### src/rtl/timer_counter_param.sv
// timer_counter_param: WIDTH-bit up/down timer with a free-running clock-enable
// prescaler, free-run / auto-reload / one-shot modes, a sticky compare-match
// flag and sticky overflow/underflow flags for the interrupt logic.
module timer_counter_param #(
  parameter int WIDTH = 8,
  parameter int PRE_W = 8,
  localparam int CKS_W = (PRE_W > 1) ? $clog2(PRE_W) : 1
) (
  input  logic             clk,
  input  logic             rst_n,
  input  logic [CKS_W-1:0] cks,
  input  logic [WIDTH-1:0] start_counter,
  input  logic [WIDTH-1:0] cmp_value,
  input  logic             up_down,
  input  logic [1:0]       mode,
  input  logic             load,
  input  logic             enable,
  input  logic             clr_overflow,
  input  logic             clr_underflow,
  input  logic             clr_compare,
  output logic [WIDTH-1:0] tcnt,
  output logic             overflow,
  output logic             underflow,
  output logic             cmp_match,
  output logic             halted
);

  logic [PRE_W-1:0] pre;
  logic [PRE_W-1:0] pre_mask;
  logic             tick;
  int               sel;

  logic [WIDTH-1:0] nxt;
  logic             at_max;
  logic             at_zero;
  logic             wrap;
  logic             step;
  logic             auto_rld;
  logic             one_shot;

  // Tick when the low 'sel' prescaler bits are all ones; sel = 0 ticks every clk.
  always_comb begin
    sel = (int'(cks) >= PRE_W) ? (PRE_W - 1) : int'(cks);
    pre_mask = '0;
    for (int i = 0; i < PRE_W; i++) begin
      pre_mask[i] = (i < sel);
    end
    tick = ((pre & pre_mask) == pre_mask);
  end

  // Next count for a step; mode 11 falls through to free-run behaviour.
  always_comb begin
    auto_rld = (mode == 2'b01);
    one_shot = (mode == 2'b10);
    at_max   = (tcnt == '1);
    at_zero  = (tcnt == '0);
    step     = enable & tick & ~halted & ~load;
    wrap     = up_down ? at_max : at_zero;
    if (up_down) begin
      if (at_max) nxt = auto_rld ? start_counter : '0;
      else        nxt = tcnt + WIDTH'(1);
    end else begin
      if (at_zero) nxt = auto_rld ? start_counter : '1;
      else         nxt = tcnt - WIDTH'(1);
    end
  end

  // Prescaler runs every clk regardless of load/enable so tick phase never realigns.
  always_ff @(posedge clk or negedge rst_n) begin
    if (!rst_n) pre <= '0;
    else        pre <= pre + PRE_W'(1);
  end

  // Counter and flags: load beats step beats hold; a flag set beats its own clear.
  always_ff @(posedge clk or negedge rst_n) begin
    if (!rst_n) begin
      tcnt      <= '0;
      overflow  <= 1'b0;
      underflow <= 1'b0;
      cmp_match <= 1'b0;
      halted    <= 1'b0;
    end else begin
      if (clr_overflow)  overflow  <= 1'b0;
      if (clr_underflow) underflow <= 1'b0;
      if (clr_compare)   cmp_match <= 1'b0;
      if (load) begin
        tcnt   <= start_counter;
        halted <= 1'b0;
      end else if (step) begin
        tcnt <= nxt;
        if (up_down && at_max)   overflow  <= 1'b1;
        if (!up_down && at_zero) underflow <= 1'b1;
        if (wrap && one_shot)    halted    <= 1'b1;
        if (nxt == cmp_value)    cmp_match <= 1'b1;
      end
    end
  end

endmodule

### config.mk
export PLATFORM = ihp-sg13g2
export DESIGN_NAME = timer_counter_param
export DESIGN_NICKNAME = d
export VERILOG_FILES = /design/src/rtl/timer_counter_param.sv
export SDC_FILE = /design/constraint.sdc
export NUM_CORES = 1
export LEC_CHECK = 0
export BUFFER_PORTS_ARGS = -buffer_cell sg13g2_buf_2
export CAP_MARGIN = 20
export CORE_MARGIN = 24
export CORE_UTILIZATION = 55
export DETAILED_ROUTE_END_ITERATION = 10
export GPL_ROUTABILITY_DRIVEN = 0
export PLACE_DENSITY = 0.79
export SKIP_CTS_REPAIR_TIMING = 1
export SLEW_MARGIN = 20
export SYNTH_ARGS = -nofsm -noshare
export SYNTH_HDL_FRONTEND = slang
export SYNTH_SLANG_ARGS = --single-unit
### constraint.sdc
create_clock -name clk -period 4.5 [get_ports clk]
set_input_delay 1.35 -clock clk [delete_from_list [all_inputs] [get_ports clk]]
set_output_delay 1.35 -clock clk [all_outputs]
set_load 0.02 [all_outputs]
==> reports/metrics.sh, run 1 <==
CRITPATHSLOWESTCELL='a221oi_1'
CRITICAL_PATH.MAX_STAGE_DELAY_NS=0.26
KIND_OF_START_POINT_OF_THE_CRITICAL_PATH='input pin'
PLACE_WORST_SETUP_SLACK_NS=1.62
POST_DRT_ANTENNA_NETS=0
DETAILEDROUTE.FIRSTPASSITERATIONCOUNT=4
WORSTPATHCELLLIST='buf_2, buf_1, buf_1, inv_1, nand3_1, nand2_1, a221oi_1, xor2_1, nand4_1, o21ai_1'
TIMING.SLEW.HEADROOM_PCT=83.2
CRIT-REG2REG-LAUNCH='tcnt[0]'
GRTUSAGETOTAL_PCT=6.60
TIMING.HOLD.WS_NS=0.286
SETUP.WORST_PATH.CLASS='input pin to register'
STD_CELL_ROWS=18
TAP_CELLS=0
CLOCK_SINKS=19
CTS-ROOT-TO-SINK-BUFFERS=2
MULTI_INPUT_COMB_AREA_UM2=1820
WORST_PATH_MOST_REPEATED_CELL='buf_1'
METAL3_LENGTH_UM=3250
SYNTHESIS.AREA_UM2=2970
POWER_SWITCHING_SHARE_PCT=24.4
REPORT.FINAL.SETUP_VIOL=0
CLK_PIN_SLEW_WORST_PATHS_NS=0.04
DESIGN.DIE.AREA_UM2=14800
GRT_SETUP_UNREPAIRED='no'
DIE_H_UM=121
AREA_DELTA_SYNTH_FINAL_PCT=14.9
WL_METAL2_UM=3340
CTS_ROOT_BUFFER='buf_4'
INSTANCES_NO_FILL=275
LAYOUT.CELL_AREA.NON_FILLER_UM2=3410
CORE_AREA_UM2=5000
GLOBALROUTE.TOTALOVERFLOW=0
FIRST_GLOBAL_VIAS=1820
NUMPLACEDINSTANCES=269
MAXSLEWVIOLCOUNT=0
P_COMB_SHARE_PCT=24.1
DIE_W_UM=121
YS.WARNINGS.COUNT=1
CTS_MADE_BUFFERS=5
METAL4ROUTEDLENGTH_UM=241
MAX_CAP_VIOLATIONS=0
FIN_WORST_SKEW_NS=0.00534
FINAL_MIN_PERIOD_OVER_CLOCK_PERIOD_PCT=60.9
WORSTREGTOREGCELLS=8
BUFFER_PORTS.INSERTED=40
POWER.IR.VDD_WORST_mV=1.04
LARGEST_CELLS_BY_AREA_AFTER_SYNTHESIS='dfrbpq_1, o21ai_1, a22oi_1, xnor2_1, nand2b_1'
FF_LATCH_AREA_UM2=931
PWR-SHARE-SEQ_PCT=56.9
HTREE_LEVELS=2
PLACE_AREA_UM2=3330
INITIAL_CORE_UTIL_PCT=59.4
CRITICAL_PATH_CELL_COUNT=10
FINAL_LAYOUT_SIZE_SUFFIX_GT1_SHARE_PCT=16.7
DR_TOTAL_VIAS=1782
PERIOD_MINUS_SLACK_NS=2.74
POST-SYNTH-TOP-AREA-FRACTION_PCT=31.3
HOLD_CLASS='register to register'
POST-ROUTE-WORST-SETUP-SLACK_NS=1.76
SYN_AVG_CELL_AREA_UM2=13.3
ACHIEVABLE-FREQUENCY_MHz=365
NUM_IO_PINS=41
TOTALPOWERFINAL_mW=0.418
SLEW_AT_THE_PIN_CLOSEST_TO_ITS_MAX_SLEW_LIMIT_NS=0.421
WORSTSKEWPAIRLATENCY_NS=0.19
REMAINING_DRC_ERRORS=0
WORST_HOLD_STAGES=1
DRT-VIAS-PER-INSTANCE=6.48
CLOCK_POWER_SHARE_PCT=19.0
CRITICAL_PATH_FANOUT_MAX=8
NUM-FILL-CELLS=269
POWER.STATIC_LEAKAGE_nW=113
WORST_EP_REQUIRED_TIME_NS=4.56
FINAL_NETS=305
SETUP_TOTAL_NEGATIVE_SLACK_NS=0
POST_DRT_WL_PER_CELL_UM=24.9
DETAIL_ROUTE.ITER0.VIOLATIONS=258
SYNTH_SEQ_CELLS=19
SYNTH_FP_NETS=253
NET-SWITCHING-POWER_mW=0.102
POST_SYNTH_NUM_CELL_TYPES=30
CRIT_ARRIVAL_NS=2.80
CRITICAL_PATH.TOP_DELAY_FAMILY='buffers and inverters'
SYNTHESIS.INSTANCES=224
TIMING_HOLD_VIOLATIONS_FINAL=0
OUTCOME='complete, no violations'
GLOBAL_ROUTE_WIRE_LENGTH_BEFORE_REPAIR_UM=11000
FINAL_CORE_UTILIZATION_PCT=68.3
ANTENNA_FOUND_INITIAL=0
SYNTH_SEQ_AREA_SHARE_PCT=31.3
WORST_R2R_ENDPOINT='cmp_match'
WORSTPATHBUFFERINVERTERCOUNT=4
R2R_SETUP_SLACK_NS=2.67
WHS_ENDPOINT='pre[3]'
CELLPOWERDENSITY_nW_PER_UM2=123
GRT_START_MAX_NET_PINS=9
FANOUT_VIOLATIONS=0
TRITONCTS='built'
MIN_FROM='pre[3]'
HPWL_UM=5770
TOTALWIRELENGTH_UM=6840
P_INT_mW=0.316
ENDPOINT_KIND='register'
POST-SYNTH-TOP-AREA-CELL='dfrbpq_1'
N_ANTENNA_CELL=0
==> layout by cell type (no fill, tap or decap), drive strengths merged <==
cell	n
a21oi	11
or3	3
a21o	3
and2	7
nand4	6
nor2	11
xnor2	10
dfrbpq	19
nor4	8
nand3	10
nand3b	4
or2	5
a22oi	17
nand2b	13
mux2	4
nor3	8
a221oi	3
and4	1
xor2	3
inv	16
and3	5
buf	64
nand2	15
nor2b	4
or4	4
o21ai	21
==> registers in the layout, summed over array words and instances (netlist names) <==
register and cells:
tcnt 8, pre 7, cmp_match 1, halted 1
overflow 1, underflow 1
==> kinds of logic after synthesis <==
kind of cell	count (synthesis)	synth area share (%)
compound gates	55	18.7
xor+xnor	13	6.35
buf+inv	29	7.33
flops	19	31.3
mux	4	2.44
simple gates	104	33.8
==> layer usage <==
metal | global-route usage (%) | share of wire (%)
Metal5 | 0 | 0.19
Metal4 | 0 | 3.5
Metal2 | 16.0 | 49
Metal3 | 11.0 | 47
==> power by group through the flow <==
stage / Clock (mW) / Sequential, mW / Combinational [mW]
after floorplan: 0 / 0.243 / 0.0640
after global placement: 0 / 0.240 / 0.0985
after detailed placement: 0 / 0.240 / 0.0990
after CTS: 0.0803 / 0.238 / 0.0995
after global routing: 0.0860 / 0.239 / 0.111
final: 0.0796 / 0.238 / 0.101
==> synth_stat cells <==
library cell  number
o21ai_1           21
dfrbpq_1          19
a22oi_1           17
inv_1             15
nand2_1           15
nand2b_1          13
a21oi_1           11
nor2_1            11
nand3_1           10
xnor2_1           10
buf_1              9
nor3_1             8
and2_1             7
nor4_1             7
nand4_1            6
and3_1             5
or2_1              5
mux2_1             4
nand3b_1           4
nor2b_1            4
or4_1              4
a21o_1             3
a221oi_1           3
or3_1              3
xor2_1             3
buf_2              2
buf_4              2
and4_1             1
buf_8              1
nor4_2             1
==> layout make-up <==
cell class                 count  share of cell area [%]
inverter                      15                    2.39
multi-input combinational    176                    53.4
sequential                    19                    27.3
timing repair buffer          59                    14.7
clock inverter                 1                   0.159
clock buffer                   5                    2.13
==> worst max path at each step <==
| stage | from | end | slack [ns] |
|---|---|---|---|
| 6_report | up_down | cmp_match | 1.76 |
| 5_1_grt | up_down | cmp_match | 1.65 |
| 4_1_cts | up_down | cmp_match | 1.81 |
| 3_5_place_dp | up_down | cmp_match | 1.62 |
| 3_3_place_gp | mode[1] | cmp_match | 1.70 |
| 2_1_floorplan | mode[1] | cmp_match | 2.10 |
Power figures use the tool's default switching activity.
==> run 2: changes to the inputs <==
Settings changed: CORE_UTILIZATION 55 to 51, PLACE_DENSITY 0.79 to 0.76.
Clock period 4.5 ns to 2.4 ns, I/O delays scaled along.
==> reports/metrics.sh, run 2 (same netlist as run 1, synthesis figures left out) <==
P_COMB_SHARE_PCT=23.6  # -0.5 points
REPORT.FINAL.SETUP_VIOL=0  # unchanged
WORSTSKEWPAIRLATENCY_NS=0.19  # about the same
DR_TOTAL_VIAS=1751  # -1.7%
CLK_PIN_SLEW_WORST_PATHS_NS=0.04  # about the same
REGMOSTFLOPS='tcnt'
BUFFER_PORTS.INSERTED=40  # unchanged
HOLD_CLASS='register to register'
DRT-VIAS-PER-INSTANCE=6.34  # -2.1%
TOTALWIRELENGTH_UM=6790  # -0.72%
GRT_SETUP_UNREPAIRED='no'
FINAL_LAYOUT_SIZE_SUFFIX_GT1_SHARE_PCT=16.7  # -0.061 points
MAXSLEWVIOLCOUNT=0  # unchanged
PWR-SHARE-SEQ_PCT=57.2  # +0.3 points
INITIAL_CORE_UTIL_PCT=54.5  # -4.9 points
CRITICAL_PATH_FANOUT_MAX=7  # -1
HTREE_LEVELS=2  # unchanged
POST_DRT_WL_PER_CELL_UM=24.6  # -1.1%
P_INT_mW=0.592  # +87%
CTS-ROOT-TO-SINK-BUFFERS=2  # unchanged
MOST_COMMON_LIBRARY_CELL_IN_THE_LAYOUT_IGNORING_FILL_AND_TAPS='buf_2'
LAYOUT.CELL_AREA.NON_FILLER_UM2=3420  # +0.21%
CRIT_ARRIVAL_NS=2.04  # -0.76 ns
TIMING.HOLD.WS_NS=0.279  # -0.00707 ns
HPWL_UM=5520  # -4.3%
FINAL_MIN_PERIOD_OVER_CLOCK_PERIOD_PCT=82.7
ACHIEVABLE-FREQUENCY_MHz=504
POWER.IR.VDD_WORST_mV=2.63  # +150%
GRT_START_MAX_NET_PINS=9  # unchanged
TIMING_HOLD_VIOLATIONS_FINAL=0  # unchanged
TOTALPOWERFINAL_mW=0.783  # +87%
NUM_IO_PINS=41  # unchanged
FINAL_NETS=306  # +0.33%
AREA_DELTA_SYNTH_FINAL_PCT=15.1
GRTUSAGETOTAL_PCT=6.06  # -0.54 points
DESIGN.DIE.AREA_UM2=15500  # +4.7%
NUM-FILL-CELLS=319  # +19%
DIE_H_UM=124  # +2.3%
WORST_EP_REQUIRED_TIME_NS=2.45  # -2.11 ns
POWER.STATIC_LEAKAGE_nW=138  # +22%
POWER_SWITCHING_SHARE_PCT=24.4  # -0.029 points
SETUP_TOTAL_NEGATIVE_SLACK_NS=0  # unchanged
TIMING.SLEW.HEADROOM_PCT=82.1  # -1.1 points
OUTCOME='complete, no violations'
LAYOUT_COMMON_CELLS='buf_2, o21ai_1, buf_1'
MAX_CAP_VIOLATIONS=0  # unchanged
PLACE_AREA_UM2=3340  # +0.22%
CORE_AREA_UM2=5450  # +9.0%
FINAL_CORE_UTILIZATION_PCT=62.8  # -5.5 points
N_ANTENNA_CELL=0  # unchanged
CELLPOWERDENSITY_nW_PER_UM2=229  # +87%
LARGEST_REG_FLOPS=8  # unchanged
SETUP.WORST_PATH.CLASS='input pin to register'
DIE_W_UM=124  # +2.3%
FIN_WORST_SKEW_NS=0.00736  # +0.00202 ns
GLOBALROUTE.TOTALOVERFLOW=0  # unchanged
STD_CELL_ROWS=19  # +1
CTS_MADE_BUFFERS=5  # unchanged
CLOCK_POWER_SHARE_PCT=19.2  # +0.2 points
DETAILEDROUTE.FIRSTPASSITERATIONCOUNT=4  # unchanged
SLEW_AT_THE_PIN_CLOSEST_TO_ITS_MAX_SLEW_LIMIT_NS=0.448  # +0.0274 ns
NET-SWITCHING-POWER_mW=0.191  # +87%
CLOCK_SINKS=19  # unchanged
PLACE_WORST_SETUP_SLACK_NS=0.263  # -1.36 ns
POST-ROUTE-WORST-SETUP-SLACK_NS=0.415  # -1.35 ns
LARGEST_REGS='tcnt: 8 flops, pre: 7 flops'
CTS_ROOT_BUFFER='buf_4'
NUMPLACEDINSTANCES=270  # +0.37%
FANOUT_VIOLATIONS=0  # unchanged
TAP_CELLS=0  # unchanged
PERIOD_MINUS_SLACK_NS=1.99
INSTANCES_NO_FILL=276  # +0.36%
GLOBAL_ROUTE_WIRE_LENGTH_BEFORE_REPAIR_UM=10700  # -2.0%
ENDPOINT_KIND='register'
FIRST_GLOBAL_VIAS=1778  # -2.3%
TRITONCTS='built'
ANTENNA_FOUND_INITIAL=0  # unchanged
DETAIL_ROUTE.ITER0.VIOLATIONS=95  # -63%
KIND_OF_START_POINT_OF_THE_CRITICAL_PATH='input pin'
REMAINING_DRC_ERRORS=0  # unchanged
POST_DRT_ANTENNA_NETS=0  # unchanged
## run 2: layout make-up
type | instances | area (um2) | area share (%)
Clock buffer | 5 | 72.6 | 2.12
Sequential cell | 19 | 931 | 27.2
Clock inverter | 1 | 5.44 | 0.159
Timing Repair Buffer | 60 | 508 | 14.9
Inverter | 15 | 81.6 | 2.39
Multi-Input combinational cell | 176 | 1820 | 53.3
## run 2: worst max-delay path: stages
cell and delay (ns):
buf_2 0.06, nand2b_1 0.21, nor4_1 0.36, a22oi_1 0.18, a21o_1 0.15, a22oi_1 0.07
nand4_1 0.16, o21ai_1 0.12
## run 2: path summary, 6_finish.rpt
kind / start / end / slack, ns / cells after the start
setup / recovery: mode[1] / cmp_match / 0.41 / 8
hold / removal: pre[6] / pre[6] / 0.28 / 1
setup reg to reg: tcnt[3] / cmp_match / 0.61 / 8
hold reg to reg: pre[6] / pre[6] / 0.28 / 1
max in group asynchronous: rst_n / pre[0] / 1.37 / 2
min in group asynchronous: rst_n / pre[3] / 0.73 / 1
## run 2: power groups by stage
stage                     Combinational, mW  Sequential [mW]  Clock [mW]
after detailed placement              0.182            0.452           0
after CTS                             0.183            0.448       0.155
after global placement                0.182            0.452           0
after global routing                  0.204            0.449       0.170
final                                 0.185            0.448       0.151
after floorplan                       0.120            0.456           0
## run 2: metal layers
| metal | part of all wire [%] | GRT usage, % | wire length, um |
|---|---|---|---|
| Metal5 | 0 | 0 | 0 |
| Metal4 | 3.8 | 0 | 255 |
| Metal3 | 47 | 10.0 | 3170 |
| Metal2 | 50 | 14.7 | 3370 |
==> run 3: changes to the inputs <==
Clock period 2.4 ns to 1.8 ns, I/O delays scaled along.
==> reports/metrics.sh, run 3 (same netlist as run 1, synthesis figures left out) <==
OUTCOME='complete, no violations'
FINAL_NETS=321  # +4.9%
CRITICAL_PATH.STARTPOINT='mode[1]'
KIND_OF_START_POINT_OF_THE_CRITICAL_PATH='input pin'
SETUP_TOTAL_NEGATIVE_SLACK_NS=0  # unchanged
GRT_SETUP_UNREPAIRED='no'
TOTALWIRELENGTH_UM=7320  # +7.7%
LARGEST_REG_FLOPS=8  # unchanged
FINAL_MIN_PERIOD_OVER_CLOCK_PERIOD_PCT=92.5
PERIOD_MINUS_SLACK_NS=1.66
FINAL_CORE_UTILIZATION_PCT=65.5  # +2.7 points
INSTANCES_NO_FILL=291  # +5.4%
GLOBAL_ROUTE_WIRE_LENGTH_BEFORE_REPAIR_UM=11600  # +7.8%
GLOBALROUTE.TOTALOVERFLOW=0  # unchanged
CLK_PIN_SLEW_WORST_PATHS_NS=0.04  # about the same
GRT_START_MAX_NET_PINS=9  # unchanged
WORST_HOLD_STAGES=1  # unchanged
WORSTSKEWPAIRLATENCY_NS=0.19  # about the same
POWER.IR.VDD_WORST_mV=2.76  # +4.9%
HPWL_UM=5890  # +6.6%
POST_DRT_WL_PER_CELL_UM=25.1  # +2.2%
WORST_PATH_MOST_REPEATED_CELL='buf_2'
MAX_CAP_VIOLATIONS=0  # unchanged
PLACE_AREA_UM2=3470  # +3.7%
SETUP.WORST_PATH.CLASS='input pin to register'
LAYOUT_COMMON_CELLS='buf_2, buf_1, o21ai_1'
ACHIEVABLE-FREQUENCY_MHz=601
WORSTREGTOREGCELLS=8  # unchanged
CRITICAL_PATH.MAX_STAGE_DELAY_NS=0.18  # -0.18 ns
CP_ENDPOINT='cmp_match'
POWER.STATIC_LEAKAGE_nW=131  # -5.5%
CRIT-REG2REG-LAUNCH='tcnt[4]'
REMAINING_DRC_ERRORS=0  # unchanged
LAYOUT.CELL_AREA.NON_FILLER_UM2=3570  # +4.4%
TOTALPOWERFINAL_mW=1.06  # +35%
FIRST_GLOBAL_VIAS=1880  # +5.7%
MAXSLEWVIOLCOUNT=0  # unchanged
GRTUSAGETOTAL_PCT=6.50  # +0.44 points
ANTENNA_FOUND_INITIAL=0  # unchanged
DETAIL_ROUTE.ITER0.VIOLATIONS=139  # +46%
CRITICAL_PATH.TOP_DELAY_FAMILY='simple AND/OR/NAND/NOR gates'
TAP_CELLS=0  # unchanged
WORST_R2R_ENDPOINT='cmp_match'
LARGEST_REGS='tcnt: 8 flops, pre: 7 flops'
FINAL_LAYOUT_SIZE_SUFFIX_GT1_SHARE_PCT=18.2  # +1.5 points
WORSTPATHBUFFERINVERTERCOUNT=3  # +2
HOLD_CLASS='register to register'
DIE_H_UM=124  # unchanged
WORST_EP_REQUIRED_TIME_NS=1.87  # -0.58 ns
INITIAL_CORE_UTIL_PCT=54.5  # unchanged
CTS_MADE_BUFFERS=5  # unchanged
NUM_IO_PINS=41  # unchanged
DRT-VIAS-PER-INSTANCE=6.28  # -0.98%
POST_DRT_ANTENNA_NETS=0  # unchanged
CLOCK_SINKS=19  # unchanged
POST-ROUTE-WORST-SETUP-SLACK_NS=0.135  # -0.280 ns
BUFFER_PORTS.INSERTED=40  # unchanged
FANOUT_VIOLATIONS=0  # unchanged
STD_CELL_ROWS=19  # unchanged
CRITICAL_PATH_CELL_COUNT=10  # +2
CRIT_ARRIVAL_NS=1.73  # -0.31 ns
CELLPOWERDENSITY_nW_PER_UM2=297  # +30%
CTS_ROOT_BUFFER='buf_4'
TRITONCTS='built'
HTREE_LEVELS=2  # unchanged
TIMING_HOLD_VIOLATIONS_FINAL=0  # unchanged
TIMING.HOLD.WS_NS=0.285  # +0.00599 ns
FIN_WORST_SKEW_NS=0.00671  # -0.000648 ns
DR_TOTAL_VIAS=1828  # +4.4%
CTS-ROOT-TO-SINK-BUFFERS=2  # unchanged
DETAILEDROUTE.FIRSTPASSITERATIONCOUNT=4  # unchanged
DESIGN.DIE.AREA_UM2=15500  # unchanged
CRITPATHSLOWESTCELL='nor4_2'
R2R_SETUP_SLACK_NS=0.15  # -0.46 ns
DIE_W_UM=124  # unchanged
MOST_COMMON_LIBRARY_CELL_IN_THE_LAYOUT_IGNORING_FILL_AND_TAPS='buf_2'
N_ANTENNA_CELL=0  # unchanged
REPORT.FINAL.SETUP_VIOL=0  # unchanged
AREA_DELTA_SYNTH_FINAL_PCT=20.2
ENDPOINT_KIND='register'
SLEW_AT_THE_PIN_CLOSEST_TO_ITS_MAX_SLEW_LIMIT_NS=0.444  # -0.00460 ns
WORSTPATHCELLLIST='buf_2, nand2b_2, buf_1, nor4_2, buf_2, nand2b_1, a22oi_1, xor2_1, nand4_1, o21ai_1'
NUMPLACEDINSTANCES=284  # +5.2%
REGMOSTFLOPS='tcnt'
CORE_AREA_UM2=5450  # unchanged
TIMING.SLEW.HEADROOM_PCT=82.3  # +0.18 points
CRITICAL_PATH_FANOUT_MAX=5  # -2
PLACE_WORST_SETUP_SLACK_NS=-0.0598  # -0.322 ns
-- run 3: changes by cell type in the layout (fill, tap and decap cells not counted) --
cell	before	now
buf_1	20	30
buf_2	40	44
buf_8	0	1
nand2b_1	13	12
nand2b_2	0	1
nor4_1	7	6
nor4_2	1	2
-- run 3: worst min path at each step --
stage | startpoint | endpoint | slack [ns]
final | pre[6] | pre[6] | 0.29
after global routing | pre[6] | pre[6] | 0.29
after CTS | pre[3] | pre[3] | 0.29
after detailed placement | pre[3] | pre[3] | 0.28
after global placement | pre[6] | pre[6] | 0.27
after floorplan | pre[6] | pre[6] | 0.26
-- run 3: layout make-up --
class | instances | area (um2)
clock inverter | 1 | 5.44
timing repair buffer | 75 | 640
multi-input combinational | 176 | 1840
clock buffer | 5 | 72.6
inverter | 15 | 81.6
fill | 316 | 1880
sequential | 19 | 931
-- run 3: layer usage --
layer   global-route usage (%)  up-vias  wire [um]
Metal2                    16.1      823       3710
Metal5                       0        -          0
Metal3                    10.5       56       3340
Metal1                       -      949          -
Metal4                       0        0        271
-- run 3: power by group --
| part | internal (mW) | switching, mW | total [mW] |
|---|---|---|---|
| sequential | 0.581 | 0.0166 | 0.597 |
| clock | 0.104 | 0.0995 | 0.203 |
| combinational | 0.114 | 0.146 | 0.260 |
-- run 3: worst register-to-register path: cells and delay by family, from the launching register on --
kind,cells,stage delay [ns]
AO/OA/AOI/OAI,3,0.21
buffers and inverters,1,0.14
flip-flops,1,0.25
AND/OR/NAND/NOR,4,0.93
